[src/rtl/hazard_pkg.sv]
// Shared types and constants for the hazard/stall controller.
package hazard_pkg;

  typedef enum logic [1:0] {
    IDLE       = 2'd0,
    LOAD_STALL = 2'd1,
    MDU_BUSY   = 2'd2
  } state_t;

  // Control vector packing: {pcWrite, IF_ID_write, controlSel, IF_ID_flush}
  localparam logic [3:0] CTRL_STALL   = 4'b0000;
  localparam logic [3:0] CTRL_RELEASE = 4'b1110;
  localparam logic [3:0] CTRL_FLUSH   = 4'b1101;

  function automatic int maxInt(input int a, input int b);
    return (a > b) ? a : b;
  endfunction

endpackage

[src/rtl/sat_counter.sv]
// Up-counter with synchronous reset, enable, and saturation at all-ones.
module sat_counter #(
  parameter int WIDTH = 16
) (
  input  logic             clk,
  input  logic             rst,
  input  logic             en,
  output logic [WIDTH-1:0] count
);

  localparam logic [WIDTH-1:0] CNT_MAX = '1;
  localparam logic [WIDTH-1:0] CNT_ONE = {{(WIDTH-1){1'b0}}, 1'b1};

  // Count enabled cycles, sticking at the maximum instead of wrapping
  always_ff @(posedge clk) begin
    if (rst) begin
      count <= '0;
    end else if (en && (count != CNT_MAX)) begin
      count <= count + CNT_ONE;
    end
  end

endmodule

[src/rtl/hazard_stall_ctrl.sv]
// Pipeline front-end stall controller: load-use, MDU busy and taken-branch flush.
module hazard_stall_ctrl
  import hazard_pkg::*;
#(
  parameter int REG_W         = 5,
  parameter int LOAD_LAT      = 1,
  parameter int MDU_LAT       = 4,
  parameter int STAT_W        = 16,
  parameter int ZERO_REG_SKIP = 1
) (
  input  logic              clk,
  input  logic              rst,
  input  logic              ID_EX_memRead,
  input  logic [REG_W-1:0]  ID_EX_Rt,
  input  logic [REG_W-1:0]  Rs,
  input  logic [REG_W-1:0]  Rt,
  input  logic              ID_usesRt,
  input  logic              mduStart,
  input  logic              branchTaken,
  output logic              pcWrite,
  output logic              IF_ID_write,
  output logic              controlSel,
  output logic              IF_ID_flush,
  output logic              mduBusy,
  output logic [STAT_W-1:0] stallCycles
);

  localparam int CNT_W = $clog2(maxInt(LOAD_LAT, MDU_LAT)) + 1;

  localparam logic [CNT_W-1:0] CNT_ONE   = {{(CNT_W-1){1'b0}}, 1'b1};
  localparam logic [CNT_W-1:0] LOAD_INIT = CNT_W'(LOAD_LAT - 1);
  localparam logic [CNT_W-1:0] MDU_INIT  = CNT_W'(MDU_LAT - 1);
  localparam logic             SKIP_ZERO = (ZERO_REG_SKIP != 0);
  localparam logic             MULTI_LOAD = (LOAD_LAT > 1);

  state_t           state;
  state_t           nextState;
  logic [CNT_W-1:0] cnt;
  logic [CNT_W-1:0] nextCnt;
  logic [3:0]       ctrl;
  logic             hz;

  // Load-use hazard: the load in EX writes a register the ID instruction reads.
  // Register 0 is hard-wired, so a load targeting it can optionally be ignored.
  assign hz = ID_EX_memRead
            & ~(SKIP_ZERO & (ID_EX_Rt == '0))
            & ((ID_EX_Rt == Rs) | (ID_usesRt & (ID_EX_Rt == Rt)));

  // State and remaining-stall counter
  always_ff @(posedge clk) begin
    if (rst) begin
      state <= IDLE;
      cnt   <= '0;
    end else begin
      state <= nextState;
      cnt   <= nextCnt;
    end
  end

  // Next state and front-end control; reset forces a release with the FSM idle
  always_comb begin
    nextState = state;
    nextCnt   = cnt;
    ctrl      = CTRL_RELEASE;
    mduBusy   = 1'b0;
    if (!rst) begin
      unique case (state)
        IDLE: begin
          if (branchTaken) begin
            ctrl = CTRL_FLUSH;
          end else if (mduStart) begin
            ctrl      = CTRL_STALL;
            nextState = MDU_BUSY;
            nextCnt   = MDU_INIT;
          end else if (hz) begin
            ctrl = CTRL_STALL;
            if (MULTI_LOAD) begin
              nextState = LOAD_STALL;
              nextCnt   = LOAD_INIT;
            end
          end
        end
        LOAD_STALL: begin
          if (branchTaken) begin
            // The stalled instruction is on the wrong path; drop the stall
            ctrl      = CTRL_FLUSH;
            nextState = IDLE;
            nextCnt   = '0;
          end else begin
            ctrl    = CTRL_STALL;
            nextCnt = cnt - CNT_ONE;
            if (cnt == CNT_ONE) nextState = IDLE;
          end
        end
        MDU_BUSY: begin
          ctrl    = CTRL_STALL;
          mduBusy = 1'b1;
          nextCnt = cnt - CNT_ONE;
          if (cnt == CNT_ONE) nextState = IDLE;
        end
        default: begin
          nextState = IDLE;
          nextCnt   = '0;
        end
      endcase
    end
  end

  assign {pcWrite, IF_ID_write, controlSel, IF_ID_flush} = ctrl;

  sat_counter #(
    .WIDTH (STAT_W)
  ) uStallCnt (
    .clk   (clk),
    .rst   (rst),
    .en    (~pcWrite),
    .count (stallCycles)
  );

endmodule
[config.mk]
export PLATFORM = asap7
export DESIGN_NAME = hazard_stall_ctrl
export DESIGN_NICKNAME = d
export VERILOG_FILES = /design/src/rtl/hazard_pkg.sv /design/src/rtl/sat_counter.sv /design/src/rtl/hazard_stall_ctrl.sv
export SDC_FILE = /design/constraint.sdc
export NUM_CORES = 1
export LEC_CHECK = 0
export BUFFER_PORTS_ARGS = -buffer_cell BUFx4_ASAP7_75t_R
export CAP_MARGIN = 20
export CORE_ASPECT_RATIO = 1.1
export CORE_MARGIN = 1.5
export CORE_UTILIZATION = 52
export CORNER = WC
export CTS_CLUSTER_SIZE = 10
export DETAILED_ROUTE_END_ITERATION = 10
export GPL_TIMING_DRIVEN = 0
export PLACE_DENSITY = 0.88
export SYNTH_ARGS = -nofsm -noshare
export SYNTH_HDL_FRONTEND = slang
export SYNTH_SLANG_ARGS = --single-unit
[constraint.sdc]
# times in ps, capacitances in fF
create_clock -name clk -period 640 [get_ports clk]
set_input_delay 160 -clock clk [delete_from_list [all_inputs] [get_ports clk]]
set_output_delay 160 -clock clk [all_outputs]
set_load 5 [all_outputs]
[asap7_excerpts/config.mk]
# Excerpt of asap7/config.mk
# The design's config.mk overrides what is set with ?=.
export DONT_USE_CELLS          = *x1p*_ASAP7* *xp*_ASAP7*
export DONT_USE_CELLS          += SDF* ICG*
export IO_PLACER_H             ?= M4
export IO_PLACER_V             ?= M5
export MIN_ROUTING_LAYER       ?= M2
export MIN_CLK_ROUTING_LAYER   ?= M4
export MAX_ROUTING_LAYER       ?= M7
[asap7_excerpts/tech.lef]
# Excerpt of asap7/lef/asap7_tech_1x_201209.lef
LAYER M1
  TYPE ROUTING ;
  DIRECTION VERTICAL ;
  PITCH 0.036 ;
  WIDTH 0.018 ;
END M1
LAYER M2
  TYPE ROUTING ;
  DIRECTION HORIZONTAL ;
  WIDTH 0.018 ;
  PITCH 0.045 0.036 ;
END M2
LAYER M3
  TYPE ROUTING ;
  DIRECTION VERTICAL ;
  PITCH 0.036 ;
  WIDTH 0.018 ;
END M3
LAYER M4
  TYPE ROUTING ;
  DIRECTION HORIZONTAL ;
  PITCH 0.048 ;
  WIDTH 0.024 ;
END M4
LAYER M5
  TYPE ROUTING ;
  DIRECTION VERTICAL ;
  PITCH 0.048 ;
  WIDTH 0.024 ;
END M5
LAYER M6
  TYPE ROUTING ;
  DIRECTION HORIZONTAL ;
  PITCH 0.064 ;
  WIDTH 0.032 ;
END M6
LAYER M7
  TYPE ROUTING ;
  DIRECTION VERTICAL ;
  PITCH 0.064 ;
  WIDTH 0.032 ;
  TYPE ROUTING ;
  DIRECTION VERTICAL ;
END M7
# Excerpt of asap7/lef/asap7sc7p5t_28_R_1x_220121a.lef
SITE asap7sc7p5t
  CLASS CORE ;
  SIZE 0.054 BY 0.270 ;
END asap7sc7p5t
[asap7_excerpts/setRC.tcl]
# Excerpt of asap7/setRC.tcl
# Resistance in kohm and capacitance in fF, per um of wire. Final timing uses extracted values instead.
set_layer_rc -layer M2 -resistance 4.62311E-02 -capacitance 1.84542E-01
set_layer_rc -layer M3 -resistance 3.63251E-02 -capacitance 1.53955E-01
set_layer_rc -layer M4 -resistance 2.03083E-02 -capacitance 1.89434E-01
set_layer_rc -layer M5 -resistance 1.93005E-02 -capacitance 1.71593E-01
set_layer_rc -layer M6 -resistance 1.18619E-02 -capacitance 1.76146E-01
set_layer_rc -layer M7 -resistance 1.25311E-02 -capacitance 1.47030E-01
set_wire_rc -signal -resistance 3.23151E-02 -capacitance 1.73323E-01
set_wire_rc -clock -resistance 5.13971E-02 -capacitance 1.44549E-01
[asap7_excerpts/cells.lib]
/* Parts of the Liberty data used for synthesis and timing (excerpt, values as in the source).
   Cells: for some kinds of gate, the type with the most instances after synthesis of run 1. Some
   cells of the worst setup path after synthesis of run 1 are included. Delay tables are given for
   some arcs of that path. Where several tables fit an arc's edges, the slowest sets its delay;
   tables that set no delay on this path are left out. All files have the units and conditions of
   the first. Other cells, attributes and tables are omitted. */
/* asap7/lib/NLDM/asap7sc7p5t_INVBUF_RVT_SS_nldm_220122.lib.gz */
library (asap7sc7p5t_INVBUF_RVT_SS_nldm_211120) {
  delay_model : table_lookup;
  capacitive_load_unit (1,ff);
  leakage_power_unit : "1pW";
  time_unit : "1ps";
  voltage_unit : "1V";
  input_threshold_pct_fall : 50;
  input_threshold_pct_rise : 50;
  nom_temperature : 100;
  nom_voltage : 0.63;
  output_threshold_pct_fall : 50;
  output_threshold_pct_rise : 50;
  slew_lower_threshold_pct_fall : 10;
  slew_lower_threshold_pct_rise : 10;
  slew_upper_threshold_pct_fall : 90;
  slew_upper_threshold_pct_rise : 90;
  operating_conditions (PVT_0P63V_100C) {
    process : 1;
    temperature : 100;
    voltage : 0.63;
  }
  lu_table_template (delay_template_7x7_x1) {
    variable_1 : input_net_transition;
    variable_2 : total_output_net_capacitance;
  }
  cell (BUFx6f_ASAP7_75t_R) {
    area : 0.1458;
    pin (Y) {
      direction : output;
      function : "A";
      timing () {
        related_pin : "A";
        timing_sense : positive_unate;
        timing_type : combinational;
        cell_fall (delay_template_7x7_x1) {
          index_1 ("5, 10, 20, 40, 80, 160, 320");
          index_2 ("2.88, 5.76, 11.52, 23.04, 46.08, 92.16, 184.32");
          values ( \
            "23.4347, 26.8166, 32.4494, 42.4492, 61.4884, 99.0754, 174.014", \
            "25.3251, 28.6431, 34.2268, 44.2316, 63.2571, 100.827, 175.808", \
            "28.8082, 32.1925, 37.8381, 47.8333, 66.8814, 104.484, 179.415", \
            "35.6888, 39.0962, 44.7122, 54.6717, 73.7153, 111.175, 186.126", \
            "45.8207, 49.4843, 55.4354, 65.6246, 84.6795, 122.125, 197.015", \
            "59.1864, 63.2342, 69.599, 80.1976, 99.4632, 136.81, 211.456", \
            "76.2117, 80.7925, 87.8708, 99.0524, 118.571, 156.154, 230.7" \
          );
        }
      }
    }
    pin (A) {
      direction : input;
      capacitance : 1.11924;
    }
  }
  cell (INVx1_ASAP7_75t_R) {
    area : 0.04374;
    leakage_power () {
      value : 707.158;
    }
    pin (Y) {
      direction : output;
      function : "!A";
    }
    pin (A) {
      direction : input;
      capacitance : 0.578766;
    }
  }
}
/* asap7/lib/NLDM/asap7sc7p5t_OA_RVT_SS_nldm_211120.lib.gz */
library (asap7sc7p5t_OA_RVT_SS_nldm_211120) {
  lu_table_template (delay_template_7x7_x1) {
    variable_1 : input_net_transition;
    variable_2 : total_output_net_capacitance;
  }
  cell (OA21x2_ASAP7_75t_R) {
    area : 0.10206;
    pin (Y) {
      direction : output;
      function : "(A1 * B) + (A2 * B)";
      timing () {
        related_pin : "B";
        timing_sense : positive_unate;
        timing_type : combinational;
        when : "(A1 * !A2)";
        cell_fall (delay_template_7x7_x1) {
          index_1 ("5, 10, 20, 40, 80, 160, 320");
          index_2 ("1.44, 2.88, 5.76, 11.52, 23.04, 46.08, 92.16");
          values ( \
            "24.9467, 29.4352, 37.1554, 51.5044, 79.5731, 135.442, 246.97", \
            "26.643, 31.1295, 38.8608, 53.213, 81.2857, 137.155, 248.69", \
            "30.3804, 34.8714, 42.6134, 56.975, 85.0518, 140.928, 252.465", \
            "37.3183, 41.8519, 49.6834, 63.9772, 92.1073, 147.991, 259.507", \
            "47.5286, 52.336, 60.3197, 74.8555, 102.922, 158.789, 270.358", \
            "60.8769, 66.2162, 74.7021, 89.465, 117.649, 173.489, 284.991", \
            "77.9815, 84.0129, 93.2655, 108.562, 136.915, 192.841, 304.463" \
          );
        }
      }
    }
    pin (A1) {
      direction : input;
      capacitance : 0.513005;
    }
    pin (A2) {
      direction : input;
      capacitance : 0.542924;
    }
    pin (B) {
      direction : input;
      capacitance : 0.531608;
    }
  }
  cell (OAI21x1_ASAP7_75t_R) {
    area : 0.11664;
    leakage_power () {
      value : 1909.21;
    }
    pin (Y) {
      direction : output;
      function : "(!A1 * !A2) + (!B)";
    }
    pin (A1) {
      direction : input;
      capacitance : 1.02824;
    }
    pin (A2) {
      direction : input;
      capacitance : 0.874367;
    }
    pin (B) {
      direction : input;
      capacitance : 1.16756;
    }
  }
}
/* asap7/lib/NLDM/asap7sc7p5t_SEQ_RVT_SS_nldm_220123.lib */
library (asap7sc7p5t_SEQ_RVT_SS_nldm_220123) {
  cell (DFFHQNx1_ASAP7_75t_R) {
    area : 0.2916;
    leakage_power () {
      value : 3148.24;
    }
    pin (QN) {
      direction : output;
      function : "IQN";
    }
    pin (CLK) {
      direction : input;
      capacitance : 0.446638;
    }
    pin (D) {
      direction : input;
      capacitance : 0.524726;
    }
    ff (IQN,IQNN) {
      clocked_on : "CLK";
      next_state : "!D";
    }
  }
}
/* asap7/lib/NLDM/asap7sc7p5t_SIMPLE_RVT_SS_nldm_211120.lib.gz */
library (asap7sc7p5t_SIMPLE_RVT_SS_nldm_211120) {
  lu_table_template (delay_template_7x7_x1) {
    variable_1 : input_net_transition;
    variable_2 : total_output_net_capacitance;
  }
  cell (OR3x1_ASAP7_75t_R) {
    area : 0.08748;
    leakage_power () {
      value : 1201.74;
    }
    pin (Y) {
      direction : output;
      function : "(A) + (B) + (C)";
    }
    pin (A) {
      direction : input;
      capacitance : 0.549179;
    }
    pin (B) {
      direction : input;
      capacitance : 0.510903;
    }
    pin (C) {
      direction : input;
      capacitance : 0.511424;
    }
  }
  cell (XOR2x2_ASAP7_75t_R) {
    area : 0.16038;
    pin (Y) {
      direction : output;
      function : "(A * !B) + (!A * B)";
      timing () {
        related_pin : "B";
        timing_sense : positive_unate;
        timing_type : combinational;
        when : "!A";
        cell_fall (delay_template_7x7_x1) {
          index_1 ("5, 10, 20, 40, 80, 160, 320");
          index_2 ("1.44, 2.88, 5.76, 11.52, 23.04, 46.08, 92.16");
          values ( \
            "40.0681, 45.6265, 54.6293, 70.0737, 98.7059, 154.795, 266.484", \
            "41.4099, 46.9765, 55.9751, 71.4292, 100.062, 156.144, 267.84", \
            "43.7918, 49.3594, 58.36, 73.8197, 102.449, 158.55, 270.237", \
            "48.8182, 54.4002, 63.3976, 78.8618, 107.516, 163.541, 275.221", \
            "57.4808, 63.1645, 72.2694, 87.8805, 116.607, 172.651, 284.334", \
            "69.8479, 75.9453, 85.4894, 101.426, 130.349, 186.54, 298.201", \
            "86.9655, 93.6107, 103.833, 120.37, 149.684, 206.007, 317.966" \
          );
        }
      }
    }
    pin (A) {
      direction : input;
      capacitance : 0.847255;
    }
    pin (B) {
      direction : input;
      capacitance : 0.901156;
    }
  }
}
# --- The excerpt's cells in the synthesized netlist of run 1 ---
synth_cell_usage:
  columns: ["lib_cell", "n", "total_area_um2"]
  rows:
  - ["INVx1", 23, 1.006]
  - ["DFFHQNx1", 21, 6.124]
  - ["OAI21x1", 11, 1.283]
  - ["OR3x1", 11, 0.962]
  - ["XOR2x2", 9, 1.443]
  - ["BUFx6f", 3, 0.437]
  - ["OA21x2", 3, 0.306]
  - ["other types (23)", 71, 7.261]
  - ["total", 152, 18.823]

# --- Worst setup path after synthesis of run 1, arc by arc ---
# No wires, ideal clock.
synth_path_start:
  path_kind: "input-to-output"
  port_arrival_ps: 160.0
synth_arcs:
  columns: ["lib_cell", "pins", "edge_in_out", "input_slew_ps", "fanout", "output_load_fF", "arc_delay_ps"]
  rows:
  - ["XOR2x2", "B -> Y", "fall -> fall", 0.0, 1, 0.47, 35.0]
  - ["OR5x1", "E -> Y", "fall -> fall", 14.0, 1, 0.53, 70.7]
  - ["OA21x2", "B -> Y", "fall -> fall", 24.0, 2, 1.46, 31.8]
  - ["OA22x2", "B2 -> Y", "fall -> fall", 18.0, 1, 1.12, 41.9]
  - ["BUFx6f", "A -> Y", "fall -> fall", 17.2, 11, 11.36, 36.7]
  - ["BUFx2", "A -> Y", "fall -> fall", 26.2, 1, 5.00, 45.6]
synth_path_end:
  t_arrival_ps: 421.6
  required_ps: 480.0
  path_slack_ps: 58.4

==> results of run 1 <==
cell usage after synthesis, drive strengths merged (2+ instances only):
cell / number
NOR3: 2
OR4: 6
OA211: 3
XOR2: 9
OR5: 3
AO21: 6
AOI21: 3
NAND2: 8
OR2: 5
AND2: 5
DFFHQN: 21
OR3: 12
OAI21: 11
XNOR2: 4
NOR2: 3
INV: 23
OA21: 3
AND3: 10
BUF: 10
worst register-to-register path, stage delays in order, from the launching register on:
cell      delay (ps)
DFFHQNx1         118
INVx1             50
AO21x1            43
OR3x1             44
OA22x2            50
BUFx2             43
OR4x2             81
NAND2x1           20
OA211x2           42
BUFx2             26
stage by stage:
| stage | power (mW) | hold WS (ps) | cell area, um2 | setup TNS [ps] |
|---|---|---|---|---|
| 2_1_floorplan | 0.0434 | 78.6 | 18.8 | 0 |
| 3_3_place_gp | 0.0485 | 80.8 | 24.3 | -15.5 |
| 3_5_place_dp | 0.0488 | 81.6 | 24.3 | -17.1 |
| 4_1_cts | 0.0617 | 81.0 | 24.6 | 0 |
| 5_1_grt | 0.0637 | 83.6 | 24.6 | 0 |
| 6_report | 0.0615 | 80.8 | 24.6 | 0 |
final cells by class:
| class | count | area (um2) |
|---|---|---|
| inverter | 23 | 1.01 |
| clock buffer | 4 | 0.292 |
| sequential | 21 | 6.12 |
| timing repair buffer | 43 | 4.33 |
| multi-input combinational | 98 | 10.7 |
| tap | 44 | 1.28 |
| fill | 203 | 9.42 |
| buffer | 9 | 0.802 |
per-layer routing:
metal | GRT usage, % | share of wire (%)
M7 | 0 | 0
M6 | 0 | 0
M5 | 2.35 | 3.3
M4 | 2.15 | 11
M3 | 12.9 | 51
M2 | 11.5 | 35
cell usage in the layout (no fill, tap or decap):
cell	Yosys	routed
BUFx4	0	41
INVx1	23	23
DFFHQNx1	21	21
BUFx2	7	13
OAI21x1	11	11
OR3x1	11	11
XOR2x2	9	9
AND3x1	9	9
NAND2x1	8	8
AO21x1	6	6
OR4x1	5	5
AND2x2	5	5
OR2x2	5	5
OR5x1	3	3
XNOR2x2	3	3
OA21x2	3	3
AOI21x1	3	3
OA211x2	3	3
BUFx6f	3	2
NOR2x1	2	2
NOR3x1	2	2
OA22x2	1	1
OR3x2	1	1
NOR2x2	1	1
AOI211x1	1	1
AND3x2	1	1
OR4x2	1	1
AND4x1	1	1
AND5x1	1	1
AO221x1	1	1
XNOR2x1	1	1
kinds of logic (layout without fill, tap and decap cells):
| logic type | after synthesis | after routing |
|---|---|---|
| compound gates | 29 | 29 |
| flops | 21 | 21 |
| xor+xnor | 13 | 13 |
| simple gates | 56 | 56 |
| buf+inv | 33 | 79 |
registers in the layout (all words and copies together), names as in the netlist:
name	cells
state	2
cnt	3
uStallCnt.count	16
how the worst min path moves through the flow:
stage                                           from                               end  slack [ps]  cells past startpoint
floorplan           uStallCnt.count[15]$_SDFFE_PP0P_  uStallCnt.count[15]$_SDFFE_PP0P_          79                      1
global placement    uStallCnt.count[15]$_SDFFE_PP0P_  uStallCnt.count[15]$_SDFFE_PP0P_          81                      1
detailed placement  uStallCnt.count[15]$_SDFFE_PP0P_  uStallCnt.count[15]$_SDFFE_PP0P_          82                      1
CTS                 uStallCnt.count[15]$_SDFFE_PP0P_  uStallCnt.count[15]$_SDFFE_PP0P_          81                      1
global route        uStallCnt.count[15]$_SDFFE_PP0P_  uStallCnt.count[15]$_SDFFE_PP0P_          84                      1
finish              uStallCnt.count[15]$_SDFFE_PP0P_  uStallCnt.count[15]$_SDFFE_PP0P_          81                      1
power by group through the flow:
stage               Combinational, mW  Clock [mW]  Sequential, mW
finish                         0.0150      0.0141          0.0324
global route                   0.0156      0.0156          0.0325
CTS                            0.0150      0.0143          0.0324
detailed placement             0.0151           0          0.0337
global placement               0.0148           0          0.0337
floorplan                     0.00978           0          0.0336
what timing repair did:
action / 4_1_cts / 5_1_grt
setup buffers: 2 / 0
resized for setup: 0 / 0
hold endpoints to repair: 0 / 0
endpoints found under the setup margin: 1 / 0
==> results.md, run 1 <==
- Critical path's most frequent cell: BUFx4
- Final HPWL DP: ~330 um
- Starting Density: approximately 55%
- Final WS setup: approximately 7 ps
- Largest family of logic cells by synthesized area: simple AND/OR/NAND/NOR gates
- Leading area contributor after synthesis: DFFHQNx1
- Compound-Gate Fraction of Synth Area: 17.4%
- ANT nets after route: 0
- Length of routed wiring on M2: approximately 140 um
- Vias in the first global route: around 1400
- Pin count of the biggest net entering global routing: 12
- YS warnings: 1
- Clock power frac: around 23%
- Area delta synth->final: 30.6%
- N_diodes: 0
- Die Ht: 9.31 um
- Worst-margin pin slew: roughly 86 ps
- Post-Synthesis Cells: 152
- Simple-gate share of the synthesized area: ~29%
- Die area: about 81 um2
- Synth unique cells: 30
- End of the critical path: pcWrite
- Clock Pin Slew Worst Setup and Hold Paths: between 50 and 60 ps
- Number of buffers added on ports: 41
- Yosys top cell area share: about a third
- Max transition margin: ~73%
- IO Pins: 42
- Post-Syn Area: 18.8 um2
- GRT Util Overall: 5.97%
- Xor/xnor cell area share of the yosys netlist: between 10% and 20%
- Fin util: slightly above 70%
- CTS sink count: 21
- Post-synth top flop: DFFHQNx1
- Dpl ws: -17.1 ps
- Core footprint: ~34 um2
- Unrepaired setup endpoints after global routing: no
- Maximum root-to-sink buffer count: 2
- Final std cells w/o fill: approximately 240
- Avg Synthesized Cell Area: roughly 0.12 um2
- RD Place Congestion: about 0.54
- Net switching power: 0.0166 mW
- Family with the most delay on the worst path: buffers and inverters
- Comb pwr share: 24.3%
- Critical Path Stages: 7
- Drc violations: 0
- Final Hold Fails: 0
- Via count: 1464
- Max Cap Viol: 0
- WL M3: just under 200 um
- Max-slew violation count: 0
- PwrDens: about 2500 nW/um2
- HP Class: register to register
- DR vias/cell: just over 6
- Register area share after synthesis: between 30% and 40%
- Seq pwr share: a little over half
- Worst r2r src: state[1]$_SDFFE_PP0P_
- Fraction of registers with async set/reset: 0%
- Setup violators final: 0
- Nets@finish: 220
- Congestion Overflow GR: 0
- Worst skew pair latency: between 60 and 70 ps
- Pleak: between 300 and 400 nW
- Detailed Route Iter0 Violations: 36
- Global-route wire length before repair: 636 um
- CP required: about 480 ps
- Post-Place Cells: 237
- Internal power: 0.0446 mW
- CTS Buf Count: 3
- Hold buffers post-CTS: 0
- Yosys reg bits: 21
- Tmin final: approximately 630 ps
- Ratio of cells with drive above 1 in the final layout: 44.9%
- Adder-Cell Fraction of Synth Area: 0%
- WL per Instance: 1.61 um
- Crit end category: primary output
- Fmax: 1580 MHz
- Num rows: 22
- VDD IR max: 1670 uV
- CP cell instances: BUFx4 > XOR2x2 > OR5x1 > OA21x2 > OA22x2 > BUFx2 > BUFx4
- Status: finished, final reports clean
- Final Skew: 5.78 ps
- Worst setup SP type: primary input
- Reg-to-reg slack, setup: 106 ps
- R2r endpoint: uStallCnt.count[2]$_SDFFE_PP0P_
- Top post-synthesis cells by area: DFFHQNx1, XOR2x2, OAI21x1, INVx1, OR3x1
- Max stage delay on crit path: just over 70 ps
- First-pass iteration count of the detailed router: 2
- Arrival time of the worst setup path: roughly 470 ps
- FF-to-FF path depth: 9
- CTS H-tree depth: 1
- CTS tree: built
- Final WL: 389 um
- CP Max Fanout: 5
- Critical-path top delay cell: OR5x1
- M4 WL post-DR: a little over 40 um
- Critical Path Source: ID_EX_Rt[4]
- Switch share: between 20 and 30%
- Critical setup path kind: primary input to primary output
- Syn_nets: about 170
- Root buf cell: BUFx2
- CP bufs+invs: 3
- Die width: about 8.7 um
- Tcrit/Tclk final: ~100%
Power figures use the tool's default switching activity.
==> run 2: changes to the inputs <==
Settings changed: CORE_UTILIZATION 52 to 54, PLACE_DENSITY 0.88 to 0.9, SYNTH_HIERARCHICAL from default to 1, SYNTH_MINIMUM_KEEP_SIZE from default to 0.
==> run 2 against run 1 <==
  * Wire length grew 5.1%
  * Sequential power barely moved
  * Hold slack improved by 18 ps
  * Critical endpoint unchanged
  * Critical path depth is 1 higher
  * Die area up 4.0%
  * Core utilization grew 0.66 points
  * Count of clock-buffer cells in the layout did not move
  * Flip-flop and latch count unchanged
  * Clock skew grew 1.9 ps
  * Combinational power hardly changed
  * Highest routed layer unchanged
  * Worst setup slack gained 6.4 ps
==> results.md, run 2 <==
- FF/Latch Area: 6.12 um2
- Starting Density: between 50 and 60%
- PwrDens: 2460 nW/um2
- Post-Place Cells: 244
- Syn_nets: about 180
- ANT nets after route: 0
- Fraction of registers with async set/reset: 0%
- Biggest register: uStallCnt/count
- Number of buffers added on ports: just over 40
- Post-Syn Area: between 20 and 25 um2
- Unrepaired setup endpoints after global routing: no
- Ratio of cells with drive above 1 in the final layout: a little under half
- Critical Path Source: ID_EX_Rt[3]
- Footprint of the multi-input gates: 12.9 um2
- Most frequent cells in the layout: BUFx4, INVx1, DFFHQNx1, XNOR2x1, NOR2x1
- Register area share after synthesis: between 20% and 30%
- Worst setup SP type: primary input
- Top post-synthesis cells by area: DFFHQNx1, XNOR2x1, NOR2x2, XNOR2x2, INVx1
- Yosys reg bits: 21
- YS warnings: 33
- Internal power: roughly 0.048 mW
- Hold Startpoint: uStallCnt/count[15]$_SDFFE_PP0P_
- End of the critical path: pcWrite
- Pleak: approximately 360 nW
- Length of routed wiring on M2: 118 um
- Worst-margin pin slew: roughly 130 ps
- Switch share: 26.6%
- Final Hold Fails: 0
- Comb pwr share: a little under a quarter
- Final Skew: roughly 7.7 ps
- Tmin final: between 600 and 700 ps
- N_diodes: 0
- Worst r2r src: state[1]$_SDFFE_PP0P_
- Top-count cell post-synth: INVx1
- Most common cell after layout, fill and taps aside: BUFx4
- Post-synth top flop: DFFHQNx1
- WL M3: 235 um
- Synth unique cells: 34
- Worst skew pair latency: about 70 ps
- Hold buffers post-CTS: 0
- Reg-to-reg slack, setup: slightly above 100 ps
- CP required: about 480 ps
- Yosys top cell area share: 29.6%
- VDD IR max: 2010 uV
- Arrival time of the worst setup path: ~470 ps
- Nets@finish: 224
- Avg Synthesized Cell Area: 0.132 um2
- First-pass iteration count of the detailed router: 3
- FF-to-FF path depth: 9
- Fmax: around 1600 MHz
- Die width: roughly 9 um
- Critical setup path kind: primary input to primary output
- Pwr Total: approximately 0.066 mW
- M4 WL post-DR: around 34 um
- Max-slew violation count: 0
- Pin count of the biggest net entering global routing: 13
- Detailed Route Iter0 Violations: 2
- RD Place Congestion: roughly 0.50
- Post-Synthesis Cells: roughly 160
- R2r endpoint: uStallCnt/count[14]$_SDFFE_PP0P_
- Num rows: 23
- Leading area contributor after synthesis: DFFHQNx1
- HP Class: register to register
- IO Pins: 42
- WL per Instance: between 1.5 and 2 um
- Drc violations: 0
- Clock power frac: 28.1%
- Finished Cell Area: between 20 and 30 um2
- Area delta synth->final: 28.7%
- Final WL: 409 um
- Via count: 1461
- Cts repair resizes: 0
- Die area: between 80 and 90 um2
- Core footprint: about 37 um2
- Synth cell count leaders: INVx1, DFFHQNx1, XNOR2x1
- Die Ht: between 9 and 10 um
- Final HPWL DP: 353 um
- Max Cap Viol: 0
- CTS Buf Count: 3
- Top flop regs: uStallCnt/count x16, cnt x3, state x2
- Tcrit/Tclk final: 97.9%
- Placed cell area: 26.2 um2
- GRT Util Overall: roughly 6.4%
- CTS H-tree depth: 1
- CTS tree: built
- CP Max Fanout: 3
- Setup violators final: 0
- Clock Pin Slew Worst Setup and Hold Paths: ~55 ps
- Status: finished, final reports clean
- DR vias/cell: approximately 5.9
- Congestion Overflow GR: 0
- Fillers: a little under 200
- Maximum root-to-sink buffer count: 2
- Max transition margin: about three fifths
- Vias in the first global route: ~1600
- Crit end category: primary output
- Root buf cell: BUFx2
- Net switching power: 0.0174 mW
- Max reg flops: 16
- Seq pwr share: 49.0%
- CTS sink count: 21
- Setup bufs post-CTS: 0
- Final std cells w/o fill: around 250
- Global-route wire length before repair: about 700 um
==> run 2: critical path, stage by stage <==
cell and delay, ps:
BUFx4 38, XNOR2x2 46, AND5x2 53, AO31x2 35, AO21x2 38, NAND2x1 19, BUFx2 30, BUFx4 46
==> run 2: cell families (layout without fill, tap and decap cells) <==
logic type | count (synthesis) | after routing | share of synthesized area [%]
and+or+nand+nor | 62 | 62 | 32.7
DFF | 21 | 21 | 29.6
buffers and inverters | 31 | 76 | 8.23
AOI/OAI and AO/OA | 21 | 21 | 11.6
xor gates and xnor gates | 22 | 22 | 17.9
==> run 2: area by class of cell <==
class | instances | area share, %
Sequential cell | 21 | 23.0
Tap cell | 46 | 5.03
Timing Repair Buffer | 41 | 15.7
Multi-Input combinational cell | 105 | 48.3
Inverter | 25 | 4.26
Buffer | 6 | 2.13
Clock buffer | 4 | 1.59
==> run 2: how the worst min path moves through the flow <==
stage,end,depth (start not counted)
finish,uStallCnt/count[15]$_SDFFE_PP0P_,3
global route,cnt[0]$_SDFFE_PP0P_,2
CTS,cnt[2]$_SDFFE_PP0P_,2
detailed placement,uStallCnt/count[15]$_SDFFE_PP0P_,3
global placement,cnt[2]$_SDFFE_PP0P_,2
floorplan,cnt[2]$_SDFFE_PP0P_,2
==> run 2: power by group through the flow <==
stage | registers, mW | logic (mW) | clock network, mW
floorplan | 0.0334 | 0.00961 | 0
global placement | 0.0334 | 0.0147 | 0
detailed placement | 0.0335 | 0.0150 | 0
CTS | 0.0321 | 0.0150 | 0.0185
global route | 0.0322 | 0.0156 | 0.0194
finish | 0.0322 | 0.0150 | 0.0184
==> run 2: metrics by stage <==
step	util (%)	setup slack (ps)	setup TNS, ps	hold WS [ps]
2_1_floorplan	-	17.3	0	95.2
5_1_grt	73.0	4.45	0	101
3_3_place_gp	71.8	-35.5	-38.4	99.6
6_report	73.0	13.4	0	98.7
3_5_place_dp	71.8	-40.1	-47.3	102
4_1_cts	73.0	13.4	0	101
==> run 2: metal layers <==
layer  up-vias  global-route usage (%)  part of all wire, %
M7           -                       0                    0
M1         590                       -                    -
M2         763                    10.4                   29
M4          29                    2.54                  8.3
M3          79                    15.3                   57
M5           0                    2.35                  4.9
M6           0                       0                    0
